Note: the PDK is modified. The flow below ran on IHP SG13G2 with a modified .lib file, in which the cells' delays, pin capacitances and power were randomly rescaled. The results are therefore not those of the original IHP SG13G2. The other PDK files (.lef, .gds, wire RC) are unchanged.

[config.mk]
export PLATFORM = ihp-sg13g2
export DESIGN_NAME = cs_out_buffer
export DESIGN_NICKNAME = d
export VERILOG_FILES = /design/src/rtl/cs_out_buffer.sv
export SDC_FILE = /design/constraint.sdc
export NUM_CORES = 1
export LEC_CHECK = 0
export BUFFER_PORTS_ARGS = -buffer_cell sg13g2_buf_4
export CORE_MARGIN = 30
export CORE_UTILIZATION = 58
export CTS_CLUSTER_DIAMETER = 30
export DETAILED_ROUTE_END_ITERATION = 6
export LIB_FILES = /design/modified/sg13g2_stdcell_typ_1p20V_25C.lib
export MAX_ROUTING_LAYER = Metal4
export PLACE_DENSITY = 0.8
export SLEW_MARGIN = 20
export SYNTH_ARGS = -nofsm -noshare
export SYNTH_HDL_FRONTEND = slang
export SYNTH_SLANG_ARGS = --single-unit
[constraint.sdc]
create_clock -name clk -period 1 [get_ports clk]
set_input_delay 0.1 -clock clk [delete_from_list [all_inputs] [get_ports clk]]
set_output_delay 0.1 -clock clk [all_outputs]
set_load 0.02 [all_outputs]
[src/rtl/cs_out_buffer.sv]
// cs_out_buffer: first-word-fall-through output FIFO behind the CS filter.
// Captures valid Y results, hands them to the consumer over valid/ready,
// and never back-pressures the filter: results arriving while full are
// dropped and recorded in a sticky flag and a saturating drop counter.
module cs_out_buffer #(
  parameter int DW    = 10,
  parameter int DEPTH = 8,
  parameter int AW    = 3
) (
  input  logic          clk,
  input  logic          reset,
  input  logic [DW-1:0] y_in,
  input  logic          y_valid,
  output logic [DW-1:0] out_data,
  output logic          out_valid,
  input  logic          out_ready,
  output logic [AW:0]   level,
  output logic          full,
  output logic          empty,
  output logic          overflow,
  output logic [7:0]    drop_cnt,
  input  logic          clr_ovf
);

  localparam logic [AW:0] FULL_LEVEL = (AW + 1)'(DEPTH);
  localparam logic [7:0]  CNT_MAX    = 8'hFF;

  logic [DW-1:0] mem_q [DEPTH];
  logic [AW-1:0] rd_ptr_q, rd_ptr_d;
  logic [AW-1:0] wr_ptr_q, wr_ptr_d;
  logic [AW:0]   level_q,  level_d;
  logic          overflow_q, overflow_d;
  logic [7:0]    drop_cnt_q, drop_cnt_d;

  logic pop, push, drop;

  // Status decode and the forced-zero head so an empty FIFO never shows stale data.
  assign full      = (level_q == FULL_LEVEL);
  assign empty     = (level_q == '0);
  assign out_valid = !empty;
  assign out_data  = empty ? '0 : mem_q[rd_ptr_q];
  assign level     = level_q;
  assign overflow  = overflow_q;
  assign drop_cnt  = drop_cnt_q;

  // A full FIFO still accepts a result when the head leaves in the same cycle.
  assign pop  = out_valid && out_ready;
  assign push = y_valid && (!full || pop);
  assign drop = y_valid && full && !pop;

  // Next-state for pointers, occupancy and overflow bookkeeping.
  always_comb begin
    // NOTE: every combinational output gets a default first so no latch is inferred.
    rd_ptr_d   = rd_ptr_q;
    wr_ptr_d   = wr_ptr_q;
    level_d    = level_q;
    overflow_d = overflow_q;
    drop_cnt_d = drop_cnt_q;

    if (push) wr_ptr_d = wr_ptr_q + AW'(1);
    if (pop)  rd_ptr_d = rd_ptr_q + AW'(1);

    if (push && !pop)      level_d = level_q + (AW + 1)'(1);
    else if (pop && !push) level_d = level_q - (AW + 1)'(1);

    if (clr_ovf) begin
      // A drop coinciding with the clear is counted after the clear.
      overflow_d = drop;
      drop_cnt_d = drop ? 8'd1 : 8'd0;
    end else if (drop) begin
      overflow_d = 1'b1;
      if (drop_cnt_q != CNT_MAX) drop_cnt_d = drop_cnt_q + 8'd1;
    end
  end

  // Control state registers with synchronous reset.
  always_ff @(posedge clk) begin
    // NOTE: sequential state uses non-blocking assignments so all registers update together.
    if (reset) begin
      rd_ptr_q   <= '0;
      wr_ptr_q   <= '0;
      level_q    <= '0;
      overflow_q <= 1'b0;
      drop_cnt_q <= '0;
    end else begin
      rd_ptr_q   <= rd_ptr_d;
      wr_ptr_q   <= wr_ptr_d;
      level_q    <= level_d;
      overflow_q <= overflow_d;
      drop_cnt_q <= drop_cnt_d;
    end
  end

  // Storage array write port.
  always_ff @(posedge clk) begin
    // NOTE: the data array is deliberately not reset; level and pointers define what is valid.
    if (push && !reset) mem_q[wr_ptr_q] <= y_in;
  end

endmodule

[ihp-sg13g2_excerpts/config.mk]
# From ihp-sg13g2/config.mk (excerpt)
# The design's config.mk overrides what is set with ?=.
export DONT_USE_CELLS += \
sg13g2_lgcp_1 \
sg13g2_sighold \
sg13g2_slgcp_1 \
sg13g2_dfrbp_2
export IO_PLACER_V ?= Metal2
export IO_PLACER_H ?= Metal3
export CORE_MARGIN ?= 17.5
export PLACE_DENSITY ?= 0.65
export MIN_ROUTING_LAYER    ?= Metal2
export MAX_ROUTING_LAYER    ?= Metal5
[ihp-sg13g2_excerpts/tech.lef]
# From ihp-sg13g2/lef/sg13g2_tech.lef (excerpt)
LAYER Metal1
  TYPE ROUTING ;
  DIRECTION HORIZONTAL ;
  PITCH 0.42 ;
  WIDTH 0.16 ;
END Metal1
LAYER Metal2
  TYPE ROUTING ;
  DIRECTION VERTICAL ;
  PITCH 0.48 ;
  WIDTH 0.20 ;
END Metal2
LAYER Metal3
  TYPE ROUTING ;
  DIRECTION HORIZONTAL ;
  PITCH 0.42 ;
  WIDTH 0.20 ;
END Metal3
LAYER Metal4
  TYPE ROUTING ;
  DIRECTION VERTICAL ;
  PITCH 0.48 ;
  WIDTH 0.20 ;
END Metal4
LAYER Metal5
  TYPE ROUTING ;
  DIRECTION HORIZONTAL ;
  PITCH 0.42 ;
  WIDTH 0.20 ;
END Metal5
# From ihp-sg13g2/lef/sg13g2_stdcell.lef (excerpt)
SITE CoreSite
  CLASS CORE ;
  SIZE 0.48 BY 3.78 ;
END CoreSite
[ihp-sg13g2_excerpts/setRC.tcl]
# From ihp-sg13g2/setRC.tcl (excerpt)
# Resistance in kohm and capacitance in pF, per um of wire. Final timing uses extracted values instead.
set_layer_rc -layer Metal2 -resistance 2.53519E-03 -capacitance 1.69121E-04
set_layer_rc -layer Metal3 -resistance 1.54329E-03 -capacitance 1.82832E-04
set_layer_rc -layer Metal4 -resistance 6.31424E-04 -capacitance 1.66454E-04
set_layer_rc -layer Metal5 -resistance 6.84051E-04 -capacitance 8.57431E-05
set_wire_rc -signal -resistance 2.07259E-03 -capacitance 1.73072E-04
set_wire_rc -clock -resistance 2.48603E-03 -capacitance 1.44812E-04
[ihp-sg13g2_excerpts/modified/cells.lib]
/* Modified .lib (not the original IHP SG13G2 values) */
/* An excerpt, not the whole library; the values are the modified ones that the flow read. Cells:
   for some kinds of gate, the type with the most total area after synthesis of run 1. Some cells of
   the worst setup path after synthesis of run 1 are included. Delay tables are given for some arcs
   of that path, cut to the rows and columns near its slews and loads. Where several tables fit an
   arc's edges, the slowest sets its delay; tables that set no delay on this path are left out.
   Further tables are examples, with their first few index points only. Everything else is left out.
   */
/* /design/modified/sg13g2_stdcell_typ_1p20V_25C.lib (modified) */
library (sg13g2_stdcell_typ_1p20V_25C) {
  delay_model : table_lookup;
  capacitive_load_unit (1,pf);
  leakage_power_unit : "1pW";
  time_unit : "1ns";
  voltage_unit : "1V";
  input_threshold_pct_fall : 50;
  input_threshold_pct_rise : 50;
  nom_voltage : 1.2;
  output_threshold_pct_fall : 50;
  output_threshold_pct_rise : 50;
  slew_lower_threshold_pct_fall : 20;
  slew_lower_threshold_pct_rise : 20;
  slew_upper_threshold_pct_fall : 80;
  slew_upper_threshold_pct_rise : 80;
  power_lut_template (POWER_7x7ds1) {
    variable_1 : input_transition_time;
    variable_2 : total_output_net_capacitance;
  }
  lu_table_template (TIMING_DELAY_7x7ds1) {
    variable_1 : input_net_transition;
    variable_2 : total_output_net_capacitance;
  }
  power_lut_template (passive_POWER_7x1ds1) {
    variable_1 : input_transition_time;
  }
  cell (sg13g2_a21oi_1) {
    area : 9.072;
    cell_leakage_power : 180.874;
    pin (Y) {
      direction : "output";
      function : "!((A1*A2)+B1)";
      max_capacitance : 0.3;
      timing () {
        related_pin : "A1";
        timing_sense : negative_unate;
        timing_type : combinational;
        cell_rise (TIMING_DELAY_7x7ds1) {
          index_1 ("0.0186, 0.0966, 0.174");
          index_2 ("0.001, 0.0234, 0.039");
          values ( \
            "0.0253315, 0.0964996, 0.145117", \
            "0.0392298, 0.114027, 0.162874", \
            "0.0468378, 0.128764, 0.178232" \
          );
        }
      }
    }
    pin (A1) {
      direction : "input";
      capacitance : 0.00373726;
    }
    pin (A2) {
      direction : "input";
      capacitance : 0.00378137;
    }
    pin (B1) {
      direction : "input";
      capacitance : 0.00356908;
    }
  }
  cell (sg13g2_and2_1) {
    area : 9.072;
    cell_leakage_power : 176.141;
    pin (X) {
      direction : "output";
      function : "(A*B)";
      max_capacitance : 0.3;
    }
    pin (A) {
      direction : "input";
      capacitance : 0.00223745;
    }
    pin (B) {
      direction : "input";
      capacitance : 0.00223179;
    }
  }
  cell (sg13g2_and4_2) {
    area : 16.3296;
    pin (X) {
      direction : "output";
      function : "(A*B*C*D)";
      max_capacitance : 0.6;
      timing () {
        related_pin : "C";
        timing_sense : positive_unate;
        timing_type : combinational;
        cell_rise (TIMING_DELAY_7x7ds1) {
          index_1 ("0.0186, 0.0966, 0.174");
          index_2 ("0.001, 0.0468, 0.078");
          values ( \
            "0.129641, 0.20762, 0.245309", \
            "0.152551, 0.231106, 0.26898", \
            "0.171059, 0.250522, 0.288179" \
          );
        }
      }
    }
    pin (A) {
      direction : "input";
      capacitance : 0.00208883;
    }
    pin (B) {
      direction : "input";
      capacitance : 0.00219347;
    }
    pin (C) {
      direction : "input";
      capacitance : 0.00219154;
    }
    pin (D) {
      direction : "input";
      capacitance : 0.00219745;
    }
  }
  cell (sg13g2_buf_8) {
    area : 23.5872;
    cell_leakage_power : 775.813;
    pin (X) {
      direction : "output";
      function : "A";
      max_capacitance : 2.4;
      timing () {
        related_pin : "A";
        timing_sense : positive_unate;
        timing_type : combinational;
        cell_rise (TIMING_DELAY_7x7ds1) {
          index_1 ("0.0186, 0.0966");
          index_2 ("0.001, 0.1872, 0.312");
          values ( \
            "0.0424615, 0.0978204, 0.131159", \
            "0.0711957, 0.127448, 0.160674" \
          );
        }
      }
      internal_power () {
        related_pin : "A";
        rise_power (POWER_7x7ds1) {
          index_1 ("0.0186, 0.0966");
          index_2 ("0.001, 0.1872");
          values ( \
            "0.0535137, 0.059634", \
            "0.0524596, 0.0566946" \
          );
        }
      }
    }
    pin (A) {
      direction : "input";
      capacitance : 0.0101076;
    }
  }
  cell (sg13g2_dfrbpq_1) {
    area : 48.9888;
    cell_leakage_power : 668.776;
    pin (Q) {
      direction : "output";
      function : "IQ";
      max_capacitance : 0.3;
      timing () {
        related_pin : "CLK";
        timing_sense : non_unate;
        timing_type : rising_edge;
        cell_rise (TIMING_DELAY_7x7ds1) {
          index_1 ("0.0186, 0.0966");
          index_2 ("0.001, 0.0234, 0.039");
          values ( \
            "0.0812822, 0.115209, 0.137733", \
            "0.100819, 0.135045, 0.15763" \
          );
        }
      }
    }
    pin (CLK) {
      direction : "input";
      capacitance : 0.00265889;
      internal_power () {
        rise_power (passive_POWER_7x1ds1) {
          index_1 ("0.0186, 0.0966, 0.174");
          values ( \
            "0.0119305, 0.0115133, 0.0115419" \
          );
        }
      }
    }
    pin (D) {
      direction : "input";
      capacitance : 0.00136284;
    }
    pin (RESET_B) {
      direction : "input";
      capacitance : 0.00488319;
    }
    ff (IQ,IQN) {
      clear : "RESET_B'";
      clocked_on : "CLK";
      next_state : "D";
    }
  }
  cell (sg13g2_inv_1) {
    area : 5.4432;
    cell_leakage_power : 57.9629;
    pin (Y) {
      direction : "output";
      function : "!(A)";
      max_capacitance : 0.3;
      timing () {
        related_pin : "A";
        timing_sense : negative_unate;
        timing_type : combinational;
        cell_rise (TIMING_DELAY_7x7ds1) {
          index_1 ("0.0186, 0.0966, 0.174");
          index_2 ("0.001, 0.0234");
          values ( \
            "0.0106936, 0.0441464", \
            "0.0207134, 0.0662371", \
            "0.0257188, 0.0837356" \
          );
        }
      }
    }
    pin (A) {
      direction : "input";
      capacitance : 0.00260938;
    }
  }
  cell (sg13g2_mux2_1) {
    area : 18.144;
    cell_leakage_power : 231.559;
    pin (X) {
      direction : "output";
      function : "(!S*A0)+(S*A1)";
      max_capacitance : 0.3;
      timing () {
        related_pin : "S";
        timing_sense : negative_unate;
        timing_type : combinational;
        when : "(A0 * !A1)";
        cell_fall (TIMING_DELAY_7x7ds1) {
          index_1 ("0.0186, 0.0966");
          index_2 ("0.001, 0.0234");
          values ( \
            "0.113658, 0.167841", \
            "0.141033, 0.195158" \
          );
        }
      }
      internal_power () {
        related_pin : "S";
        rise_power (POWER_7x7ds1) {
          index_1 ("0.0186, 0.0966, 0.174");
          index_2 ("0.001, 0.0234, 0.039");
          values ( \
            "0.00816909, 0.00851163, 0.00853638", \
            "0.00808689, 0.00841206, 0.00846462", \
            "0.00805881, 0.00832026, 0.0083757" \
          );
        }
      }
    }
    pin (A0) {
      direction : "input";
      capacitance : 0.0035313;
    }
    pin (A1) {
      direction : "input";
      capacitance : 0.00366345;
    }
    pin (S) {
      direction : "input";
      capacitance : 0.00641389;
    }
  }
  cell (sg13g2_nand2b_1) {
    area : 9.072;
    cell_leakage_power : 128.618;
    pin (Y) {
      direction : "output";
      function : "!(!A_N*B)";
      max_capacitance : 0.3;
      timing () {
        related_pin : "A_N";
        timing_sense : positive_unate;
        timing_type : combinational;
        cell_rise (TIMING_DELAY_7x7ds1) {
          index_1 ("0.0186, 0.0966, 0.174");
          index_2 ("0.001, 0.0234");
          values ( \
            "0.0385465, 0.0869966", \
            "0.0632264, 0.112099", \
            "0.0787915, 0.128111" \
          );
        }
      }
    }
    pin (A_N) {
      direction : "input";
      capacitance : 0.00280272;
    }
    pin (B) {
      direction : "input";
      capacitance : 0.00378171;
    }
  }
  cell (sg13g2_nor2_1) {
    area : 7.2576;
    cell_leakage_power : 83.7527;
    pin (Y) {
      direction : "output";
      function : "!(A+B)";
      max_capacitance : 0.3;
      timing () {
        related_pin : "A";
        timing_sense : negative_unate;
        timing_type : combinational;
        cell_rise (TIMING_DELAY_7x7ds1) {
          index_1 ("0.0186, 0.0966, 0.174");
          index_2 ("0.001, 0.0234, 0.039");
          values ( \
            "0.0322999, 0.133146, 0.202276", \
            "0.0505202, 0.157111, 0.226473", \
            "0.0604204, 0.178021, 0.248268" \
          );
        }
      }
    }
    pin (A) {
      direction : "input";
      capacitance : 0.00301027;
    }
    pin (B) {
      direction : "input";
      capacitance : 0.00288987;
    }
  }
  cell (sg13g2_o21ai_1) {
    area : 9.072;
    cell_leakage_power : 97.5128;
    pin (Y) {
      direction : "output";
      function : "!((A1+A2)*B1)";
      max_capacitance : 0.3;
      timing () {
        related_pin : "A1";
        timing_sense : negative_unate;
        timing_type : combinational;
        cell_rise (TIMING_DELAY_7x7ds1) {
          index_1 ("0.0186, 0.0966, 0.174");
          index_2 ("0.001, 0.0234, 0.039");
          values ( \
            "0.0387681, 0.129704, 0.191971", \
            "0.055302, 0.148499, 0.21093", \
            "0.0660527, 0.164584, 0.227243" \
          );
        }
      }
    }
    pin (A1) {
      direction : "input";
      capacitance : 0.00387728;
    }
    pin (A2) {
      direction : "input";
      capacitance : 0.00384169;
    }
    pin (B1) {
      direction : "input";
      capacitance : 0.00369107;
    }
  }
  cell (sg13g2_or2_2) {
    area : 10.8864;
    cell_leakage_power : 223.598;
    pin (X) {
      direction : "output";
      function : "(A+B)";
      max_capacitance : 0.6;
      timing () {
        related_pin : "A";
        timing_sense : positive_unate;
        timing_type : combinational;
        cell_rise (TIMING_DELAY_7x7ds1) {
          index_1 ("0.0186, 0.0966");
          index_2 ("0.001, 0.0468, 0.078");
          values ( \
            "0.035286, 0.0732391, 0.0963757", \
            "0.0573047, 0.095665, 0.118793" \
          );
        }
      }
    }
    pin (A) {
      direction : "input";
      capacitance : 0.00287363;
    }
    pin (B) {
      direction : "input";
      capacitance : 0.00267185;
    }
  }
  cell (sg13g2_or3_2) {
    area : 14.5152;
    pin (X) {
      direction : "output";
      function : "(A+B+C)";
      max_capacitance : 0.6;
      timing () {
        related_pin : "B";
        timing_sense : positive_unate;
        timing_type : combinational;
        cell_rise (TIMING_DELAY_7x7ds1) {
          index_1 ("0.0186, 0.0966");
          index_2 ("0.001, 0.0468");
          values ( \
            "0.0379646, 0.0764467", \
            "0.0604847, 0.0994381" \
          );
        }
      }
    }
    pin (A) {
      direction : "input";
      capacitance : 0.00302526;
    }
    pin (B) {
      direction : "input";
      capacitance : 0.0029502;
    }
    pin (C) {
      direction : "input";
      capacitance : 0.00280415;
    }
  }
  cell (sg13g2_tiehi) {
    area : 7.2576;
    cell_leakage_power : 62.1307;
    pin (L_HI) {
      direction : "output";
      function : "1";
    }
  }
  cell (sg13g2_xor2_1) {
    area : 14.5152;
    cell_leakage_power : 247.655;
    pin (X) {
      direction : "output";
      function : "(A^B)";
      max_capacitance : 0.3;
      timing () {
        related_pin : "A";
        timing_sense : non_unate;
        timing_type : combinational;
        cell_rise (TIMING_DELAY_7x7ds1) {
          index_1 ("0.0186, 0.0966, 0.174");
          index_2 ("0.001, 0.0234, 0.039");
          values ( \
            "0.0334739, 0.10868, 0.160189", \
            "0.0497836, 0.127547, 0.179223", \
            "0.0597645, 0.143429, 0.195538" \
          );
        }
      }
    }
    pin (A) {
      direction : "input";
      capacitance : 0.0052282;
    }
    pin (B) {
      direction : "input";
      capacitance : 0.00467341;
    }
  }
}
(results with the modified .lib)
# Cells and area after synthesis of run 1, for the excerpt's cell types
# synth_cell_usage
cell	n	total_area_um2
dfrbpq_1	102	4996.9
mux2_1	83	1506.0
buf_8	12	283.0
a21oi_1	23	208.7
nand2b_1	14	127.0
nor2_1	14	101.6
inv_1	9	49.0
and2_1	5	45.4
and4_2	2	32.7
xor2_1	2	29.0
o21ai_1	3	27.2
or2_2	2	21.8
or3_2	1	14.5
tiehi	1	7.3
other types (22)	113	1687.4
all cells	386	9137.3

# Slew, load and delay along the worst setup path after synthesis of run 1
# OpenSTA, ideal clock, no wires.
# synth_path_start
path_kind	register to register
launch_clk_at_ns	0.0000
# synth_path_arcs
cell	pins	edges	in_slew_ns	load_pF	arc_delay_ns	t_out_ns
dfrbpq_1	CLK -> Q	rise -> rise	0.0000	0.0303	0.1204	0.1204
buf_8	A -> X	rise -> rise	0.0679	0.0277	0.0686	0.1890
or2_2	A -> X	rise -> rise	0.0224	0.0103	0.0440	0.2331
buf_8	A -> X	rise -> rise	0.0186	0.0228	0.0490	0.2821
or3_2	B -> X	rise -> rise	0.0189	0.0103	0.0458	0.3279
buf_8	A -> X	rise -> rise	0.0195	0.0296	0.0513	0.3792
and4_2	C -> X	rise -> rise	0.0214	0.0103	0.1463	0.5255
buf_8	A -> X	rise -> rise	0.0444	0.0647	0.0710	0.5965
mux2_1	S -> X	rise -> fall	0.0350	0.0014	0.1203	0.7168
# synth_path_end
t_arrival_ns	0.7168
t_required_ns	0.9376
setup_slack_ns	0.2208

(results with the modified .lib)
==> flow_summary.toml, run 1 <==
[pwr]
swShare = 0.1565
power_density_nw_per_um2 = 1003
clockPowerShare = 0.264
pwr-share-comb = 0.110
vdd_drop_max_mv = 11.37
p_sw_mw = 1.729
power_frac_seq = 0.626
p_leak_nw = 395.5
p_int_mw = 9.315

[logic_synthesis]
synth_seq_area_share = 0.5469
synthTopCellsByCount = "102 x dfrbpq_1, 83 x mux2_1, 23 x a21oi_1"
ys_types = 36
netlist_area_um2 = 9137
yosys_most_used_dff = "dfrbpq_1"
ys_top_cells_by_area = "dfrbpq_1 55%, mux2_1 16%, mux4_1 8.3%"
synth_seq_cells = 102
postSynthAreaPerCell_um2 = 23.67
synth_warnings = 1
synth.top_cell.area_share = 0.5469
syn_inst = 386
yosysMostFrequentCell = "dfrbpq_1"
yosysTopAreaCell = "dfrbpq_1"

[floorplan]
initial_core_util = 0.5869
dieWidth_um = 185.5
nWellTaps = 0
placementRows = 33
die_y_um = 185.5
core_um2 = 15570
boundaryPins = 41
die_area_um2 = 34420

[place]
place_congestion = 0.6072
dpl.hpwl_mm = 11.45
portBuffers = 40
placed_area_um2 = 10250

[flow_run]
max_cap_violations = 0

[cells_and_area]
final.fill_count = 684
stdcell_area_um2 = 11010
drive_gt1_frac = 0.1589
syn_to_final_growth_pct = 20.47
finalNetCount = 567
diodes = 0

[clock_network]
numCtsBuffers = 17
clk_latency_ns = 0.26
cts_tree = "done"
htree_levels = 4
cts.sinks = 102
cts_buffer_depth = 2
root_buffer = "buf_4"
clk_pin_slew_ns = 0.03

[timing]
setup_viol = 0
drv_fanout = 1
worst_pin_slew_ns = 0.3281
tns_ns = 0
max_freq_mhz = 1078
relSlewSlack = 0.8691
fin_skew_ns = 0.003136
final.period_utilization = 0.9274
rsz0062_at_grt = "false"
finalCriticalPeriod_ns = 0.9274
final_hold_viol_count = 0
slew_viol_final = 0

[global_route]
antenna_found_initial = 0
grt_overflow_total = 0
grt_max_degree = 17
grt_first_pass_wirelength_mm = 23.96
track_usage = 0.08508
grt_pass1_vias = 3412

[critical_path]
cp_top_family = "buffers and inverters"
worstSetupPathType = "reg2out"
startpoint_type = "register"
cp_cell_sequence = "buf_2 > nor4_2 > buf_2 > buf_4 > a21oi_1 > buf_4"
slowest_delay_ns = 0.13
slowest_stage = "nor4_2"
critPathBufInv = 4
cp.arrival_ns = 0.83
timing.reg2reg.setup_slack_ns = 0.12
cp.required_ns = 0.90
worstPathMaxFanout = 8
setup.worst_path.end_class = "primary output"

[run_status]
violations = "max-fanout violations"
status = "finished with violations"

[drt]
wl_mm = 15.37
drtAntennaViolNets = 0
firstDrtPassIters = 4
drtIter0Drc = 157
num_vias = 3225
wl_per_cell_um = 27.44
vias_per_cell = 5.759
drc = 0

[worst_hold_path]
hp-class = "in2reg"
==> power by group through the flow <==
stage / clock network, mW / logic, mW / registers, mW
finish: 2.91 / 1.22 / 6.91
global route: 3.09 / 1.32 / 6.95
CTS: 2.97 / 1.21 / 6.91
detailed placement: 0 / 1.14 / 6.96
global placement: 0 / 1.11 / 6.94
floorplan: 0 / 0.845 / 6.87
==> repair_timing <==
action                                 4_1_cts  5_1_grt
setup endpoints to repair                   11       11
hold buffers                                12        0
endpoints found under the hold margin       64        0
setup buffers                                0        4
resized for setup                           10        3
pin swaps                                    1        1
cloned                                       0        0
==> per-layer routing <==
| metal | wire length, um | share of wire | GRT usage |
|---|---|---|---|
| Metal5 | 0 | 0 | - |
| Metal3 | 6446 | 0.42 | 0.09363 |
| Metal4 | 177 | 0.012 | 0 |
| Metal2 | 8741 | 0.57 | 0.1592 |
==> flip-flops by register name (all words and copies together), names as in the netlist, named ones only <==
signal    cells
mem_q        80
overflow      1
level         4
drop_cnt      8
wr_ptr_q      3
rd_ptr_q      3
==> final cells by class <==
cell class / count / area (um2) / share of cell area
clock buffers: 27 / 464.5 / 0.04220
inverters: 9 / 48.99 / 0.004450
multi-input cells: 233 / 3544 / 0.3219
flip-flops and latches: 102 / 5000 / 0.4543
tie cells: 102 / 740.3 / 0.06725
repair buffers: 87 / 1210 / 0.1099
==> per-stage QoR <==
| stage | hold WS (ns) | util | setup slack (ns) | power [mW] | cells |
|---|---|---|---|---|---|
| 2_1_floorplan | 0.1607 | - | 0.2208 | 7.716 | 487 |
| 3_3_place_gp | 0.1530 | 0.6583 | 0.1277 | 8.054 | 517 |
| 3_5_place_dp | 0.1579 | 0.6583 | 0.08203 | 8.096 | 517 |
| 4_1_cts | 0.02185 | 0.7035 | 0.0009299 | 11.09 | 556 |
| 5_1_grt | 0.03025 | 0.7071 | 0.001671 | 11.36 | 560 |
| 6_report | 0.03687 | 0.7071 | 0.07261 | 11.04 | 560 |
==> logic make-up (layout without fill, tap and decap cells) <==
group,count (synthesis),after routing,synth area share
AO/OA/AOI/OAI,31,31,0.03316
XOR/XNOR,3,3,0.004766
buffers and inverters,50,123,0.06454
flip-flops,102,102,0.5469
multiplexers,103,103,0.2482
other,1,102,0.0007943
AND/OR/NAND/NOR,96,96,0.1017
==> worst reg2reg max path: stages (launching register included) <==
cell and delay (ns):
dfrbpq_1 0.11, inv_1 0.02, nor3_1 0.12, nand4_1 0.31, buf_8 0.14, mux2_1 0.11
==> placed cells by master (no fill, tap or decap), drive strengths merged <==
cell type    count
o21ai            3
nand2           15
nand3b           2
nand4            6
dlygate4sd3     12
and4             3
xnor2            1
and2             5
nor2            14
nand2b          15
a21o             1
mux2            83
a22oi            1
tiehi          102
and3             2
nor4             6
inv              9
a221oi           3
xor2             2
dfrbpq         102
buf            102
a21oi           23
nor3            10
mux4            20
or2              4
or3              2
nand3            8
nor2b            4
==> worst paths after layout <==
kind,start,end,cells after the start
worst max register to register,wr_ptr_q[1],mem_q[2][2],5
worst min-delay path,out_ready,wr_ptr_q[0],4
worst min register to register,drop_cnt[6],drop_cnt[6],2
worst max-delay path,level[0],out_data[3],6
Power figures use the tool's default switching activity.
==> run 2, diff against run 1 <==
ABC_AREA = 1   (was not set)
(results with the modified .lib)
==> run 2 against run 1 <==
Effect of this change: the flow still finishes with violations (max-fanout violations); total power is 9.2% higher; global-route usage is 0.67 points higher; cell count is 39% higher.
==> flow_summary.toml, run 2 <==
[floorplan]
die_area_um2 = 34100
boundaryPins = 41
nWellTaps = 0
initial_core_util = 0.5995
placementRows = 32
die_y_um = 184.7
core_um2 = 15040
dieWidth_um = 184.7

[logic_synthesis]
postSynthAreaPerCell_um2 = 15.15
synth_warnings = 1
yosys_most_used_dff = "dfrbpq_1"
netlist_area_um2 = 9016
synth.top_cell.area_share = 0.5542
ys_types = 22
syn_inst = 595
ys_top_cells_by_area = "dfrbpq_1 55%, o21ai_1 15%, nand2_1 7.7%"
synth_seq_area_share = 0.5542
synthTopCellsByCount = "149 x o21ai_1, 102 x dfrbpq_1, 96 x nand2_1"
yosysMostFrequentCell = "o21ai_1"
yosysTopAreaCell = "dfrbpq_1"
synth_seq_cells = 102

[critical_path]
cp_cell_sequence = "buf_8 > buf_4 > buf_2 > o21ai_1 > o21ai_1 > o21ai_1 > inv_1 > buf_4"
worstSetupPathType = "reg2out"
reg2reg_depth = 12
cp.arrival_ns = 0.84
crit_top_cell = "o21ai_1"
reg2reg_to = "mem_q[5][5]"
slowest_stage = "dfrbpq_2"
r2r-start = "level[2]"
timing.reg2reg.setup_slack_ns = 0.12
worstPathMaxFanout = 8
slowest_delay_ns = 0.12
cp.required_ns = 0.90
setup.worst_path.end_class = "primary output"
startpoint_type = "register"

[pwr]
p_leak_nw = 344.8
p_sw_mw = 2.432
pwr-share-comb = 0.171
swShare = 0.2015
power_density_nw_per_um2 = 1101
power_frac_seq = 0.587
vdd_drop_max_mv = 14.88
p_int_mw = 9.633
clockPowerShare = 0.242

[global_route]
use_metal2 = 0.1533
track_usage = 0.09175
grt_first_pass_wirelength_mm = 26.51
busiest_layer = "Metal2"
metal4_usage = 0.0005207
grtUsagemetal3 = 0.1150
grt_overflow_total = 0
grt_pass1_vias = 4420
grt_max_degree = 17
antenna_found_initial = 0

[timing]
fin_skew_ns = 0.004069
setup_viol = 0
drv_fanout = 1
rsz0062_at_grt = "true"
relSlewSlack = 0.9174
final.period_utilization = 0.9401
slew_viol_final = 0
worst_pin_slew_ns = 0.2072
final_hold_viol_count = 0
finalCriticalPeriod_ns = 0.9401
tns_ns = 0
max_freq_mhz = 1064

[cells_and_area]
final.fill_count = 706
final-seq-area_um2 = 4999
largest-register = "mem_q"
stdcell_area_um2 = 10960
largest_reg_flops = 80
finalNonFillerCells = 777
final_cell_mix = "149 x o21ai_1, 102 x tiehi, 101 x dfrbpq_1"
multi_input_area_um2 = 3230
syn_to_final_growth_pct = 21.53
layout_commonest_cell = "o21ai_1"
drive_gt1_frac = 0.1326
diodes = 0
finalNetCount = 784

[clock_network]
cts_tree = "done"
root_buffer = "buf_4"
cts.sinks = 102
cts_buffer_depth = 2
htree_levels = 4
clk_pin_slew_ns = 0.03
numCtsBuffers = 17
clk_latency_ns = 0.27

[worst_hold_path]
hold-path-endpoint = "mem_q[2][7]"
hp-class = "in2reg"
holdCritStartpoint = "y_in[7]"
hold_depth = 3

[run_status]
status = "finished with violations"
violations = "max-fanout violations"

[drt]
drtIter0Drc = 194
drc = 0
firstDrtPassIters = 4
drtAntennaViolNets = 0
wl_per_cell_um = 21.21
num_vias = 4270
vias_per_cell = 5.495
wl_mm = 16.48

[place]
place_congestion = 0.6635
dpl.hpwl_mm = 12.83
placed_area_um2 = 10370
dp_cells = 746
portBuffers = 40

[flow_run]
max_cap_violations = 0
==> run 2: power by group through the flow <==
stage / logic (mW) / registers, mW / clock network (mW)
3_5_place_dp: 1.99 / 7.13 / 0
6_report: 2.06 / 7.08 / 2.92
3_3_place_gp: 1.94 / 7.12 / 0
5_1_grt: 2.28 / 7.12 / 3.10
2_1_floorplan: 1.19 / 7.07 / 0
4_1_cts: 2.02 / 7.08 / 2.97
==> run 2: cells by family after synthesis <==
| family | after synthesis | synth area share |
|---|---|---|
| XOR/XNOR | 5 | 0.008050 |
| other | 1 | 0.0008050 |
| buffers and inverters | 117 | 0.08714 |
| AO/OA/AOI/OAI | 209 | 0.2109 |
| AND/OR/NAND/NOR | 161 | 0.1389 |
| flip-flops | 102 | 0.5542 |
==> run 2: layer usage <==
metal   share of wire  wire (um)  vias to the layer above
Metal5              0          0                        -
Metal4          0.021        347                        0
Metal3           0.48       7848                       78
Metal2           0.50       8288                     1931
Metal1              -          -                     2261
==> run 2: critical path: cells and delay by family, from the launching register on <==
kind	cells	cell delay, ns
DFF	1	0.12
AOI/OAI and AO/OA	3	0.15
buffers and inverters	5	0.29
==> run 2: worst max-delay path by stage <==
stage | endpoint | slack (ns) | start
2_1_floorplan | mem_q[2][0] | 0.31 | level[2]
3_3_place_gp | mem_q[5][5] | 0.15 | level[2]
3_5_place_dp | mem_q[5][5] | 0.12 | level[2]
4_1_cts | out_data[6] | 0.01 | register
5_1_grt | out_data[5] | -0.02 | register
6_report | out_data[4] | 0.06 | register
==> run 2: per-stage QoR <==
step / hold slack [ns] / setup slack (ns) / power, mW / util
after detailed placement: 0.1447 / 0.1207 / 9.121 / 0.6894
after global routing: 0.002499 / -0.01766 / 12.50 / 0.7286
after CTS: 0.001417 / 0.01102 / 12.07 / 0.7244
after floorplan: 0.1445 / 0.3076 / 8.257 / -
final: 0.01540 / 0.05987 / 12.07 / 0.7286
after global placement: 0.1433 / 0.1540 / 9.056 / 0.6894
==> run 2: final cells by class <==
class                      count  area share
inverter                      85     0.04322
timing repair buffer          86     0.09588
tie                          102     0.06756
sequential                   102      0.4562
multi-input combinational    375      0.2948
clock buffer                  27     0.04239
==> run 2: what timing repair did <==
action                                 in CTS  in global routing
hold buffers                                3                  0
setup endpoints to repair                   9                 10
endpoints found under the hold margin       7                  0
setup buffers                               0                  1
resized for setup                           7                 16
==> run 3, diff against run 2 <==
clock period = 1.16 ns   (was 1 ns; I/O delays follow)
(results with the modified .lib)
==> run 3 against run 2 <==
Effect of this change: the flow still finishes with violations (max-fanout violations); global-route usage up 0.16 points; largest cell class unchanged; cell area decreased by 1.2%; first-iteration DRC count increased by 5.7%; register-to-register slack improved by 0.10 ns; die area did not move; routed wire length up 1.1%; non-clock buffer count shrank 4; critical path type unchanged; total power fell by 14%; utilization fell by 0.89 points.
==> flow_summary.toml, run 3 (synthesis results as in run 2) <==
[timing]
slew_viol_final = 0
tns_ns = 0
worst_pin_slew_ns = 0.2366
setup_viol = 0
max_freq_mhz = 944.1
fin_skew_ns = 0.004034
rsz0062_at_grt = "false"
finalCriticalPeriod_ns = 1.059
layout_setup_ws_ns = 0.1008
final.period_utilization = 0.9131
drv_fanout = 1
relSlewSlack = 0.9056
final_hold_viol_count = 0

[critical_path]
worstSetupPathType = "reg2out"
slowest_stage = "buf_1"
cp_cell_sequence = "buf_1 > buf_1 > o21ai_1 > a21oi_1 > nor2_1 > a21oi_1 > o21ai_1 > inv_1 > buf_4"
worstPathMaxFanout = 8
setup.worst_path.end_class = "primary output"
cp.arrival_ns = 0.94
slowest_delay_ns = 0.14
cp_top_family = "buffers and inverters"
cp.required_ns = 1.04
startpoint_type = "register"
critPathBufInv = 4

[floorplan]
die_area_um2 = 34100
boundaryPins = 41
nWellTaps = 0
placementRows = 32
dieWidth_um = 184.7
core_um2 = 15040
initial_core_util = 0.5995
die_y_um = 184.7

[pwr]
p_int_mw = 8.266
power_frac_seq = 0.590
power_density_nw_per_um2 = 957.5
vdd_drop_max_mv = 31.71
p_sw_mw = 2.096
p_leak_nw = 355.0
swShare = 0.2022
pwr-share-comb = 0.168
power_mw = 10.36
clockPowerShare = 0.242

[global_route]
grt_overflow_total = 0
grt_pass1_vias = 4346
grt_max_degree = 17
antenna_found_initial = 0
track_usage = 0.09330
grt_first_pass_wirelength_mm = 26.63

[drt]
firstDrtPassIters = 4
wl_mm = 16.67
vias_per_cell = 5.462
drtIter0Drc = 205
drc = 0
wl_per_cell_um = 21.56
drtAntennaViolNets = 0
num_vias = 4222

[cells_and_area]
largest_reg_flops = 80
finalNetCount = 780
diodes = 0
fin_util = 0.7197
layout_commonest_cell = "o21ai_1"
drive_gt1_frac = 0.1113
finalNonFillerCells = 773
final_cell_mix = "149 x o21ai_1, 102 x dfrbpq_1, 102 x tiehi"
largest-register = "mem_q"
syn_to_final_growth_pct = 20.04

[clock_network]
cts_buffer_depth = 2
root_buffer = "buf_4"
cts_setup_buffers = 0
htree_levels = 4
numCtsBuffers = 17
cts_tree = "done"
clk_pin_slew_ns = 0.03
cts.sinks = 102
clk_latency_ns = 0.27

[place]
portBuffers = 40
post-place-ws_ns = 0.2447
place_congestion = 0.6592
dpl.hpwl_mm = 13.03
dp_cells = 744

[run_status]
status = "finished with violations"
violations = "max-fanout violations"

[worst_hold_path]
hp-class = "in2reg"

[flow_run]
max_cap_violations = 0
run 3: cell count changes in the layout (fill, tap and decap cells not counted), sizes merged:
cell         previous run  this run
dlygate4sd3             3         2
buf                   110       107
run 3: path summary, 6_finish.rpt:
kind                            startpoint           to  slack, ns  depth (start not counted)
worst max-delay path              register  out_data[3]       0.10                          9
worst min-delay path               y_in[4]  mem_q[7][4]       0.02                          3
worst max register to register    level[2]  mem_q[5][4]       0.22                         12
worst min register to register    overflow     overflow       0.15                          2
run 3: area by class of cell:
cell class,instances,area (um2)
clock buffer,27,464.5
fill,706,4215
inverter,85,471.7
multi-input combinational,375,3226
sequential,102,4997
tie,102,740.3
timing repair buffer,82,923.5
run 3: metrics by stage:
| stage | instance area, um2 | hold slack, ns |
|---|---|---|
| global route | 10820 | 0.0008787 |
| floorplan | 9749 | 0.1445 |
| global placement | 10310 | 0.1419 |
| finish | 10820 | 0.01928 |
| detailed placement | 10310 | 0.1486 |
| CTS | 10810 | 0.005568 |
run 3: routing by layer:
layer   global-route usage  vias to the layer above  wire length, um
Metal1                   -                     2255                -
Metal2              0.1638                     1874             8579
Metal3              0.1105                       93             7495
Metal4           0.0009112                        0              591
Metal5                   -                        -                0
run 3: repair_timing:
action | in CTS | in global routing
hold buffers | 2 | 0
hold endpoints to repair | 6 | 0
endpoints found under the setup margin | 0 | 9
resized for setup | 0 | 7
run 3: power groups by stage:
stage	sequential, mW	combinational (mW)	clock, mW
2_1_floorplan	6.09	1.02	0
5_1_grt	6.14	1.92	2.67
3_5_place_dp	6.15	1.71	0
3_3_place_gp	6.13	1.65	0
4_1_cts	6.11	1.73	2.55
6_report	6.11	1.74	2.51
run 3: worst min-delay path: cells and delay by family:
kind / cells / cell delay [ns]
buf+inv: 2 / 0.11
compound gates: 1 / 0.04
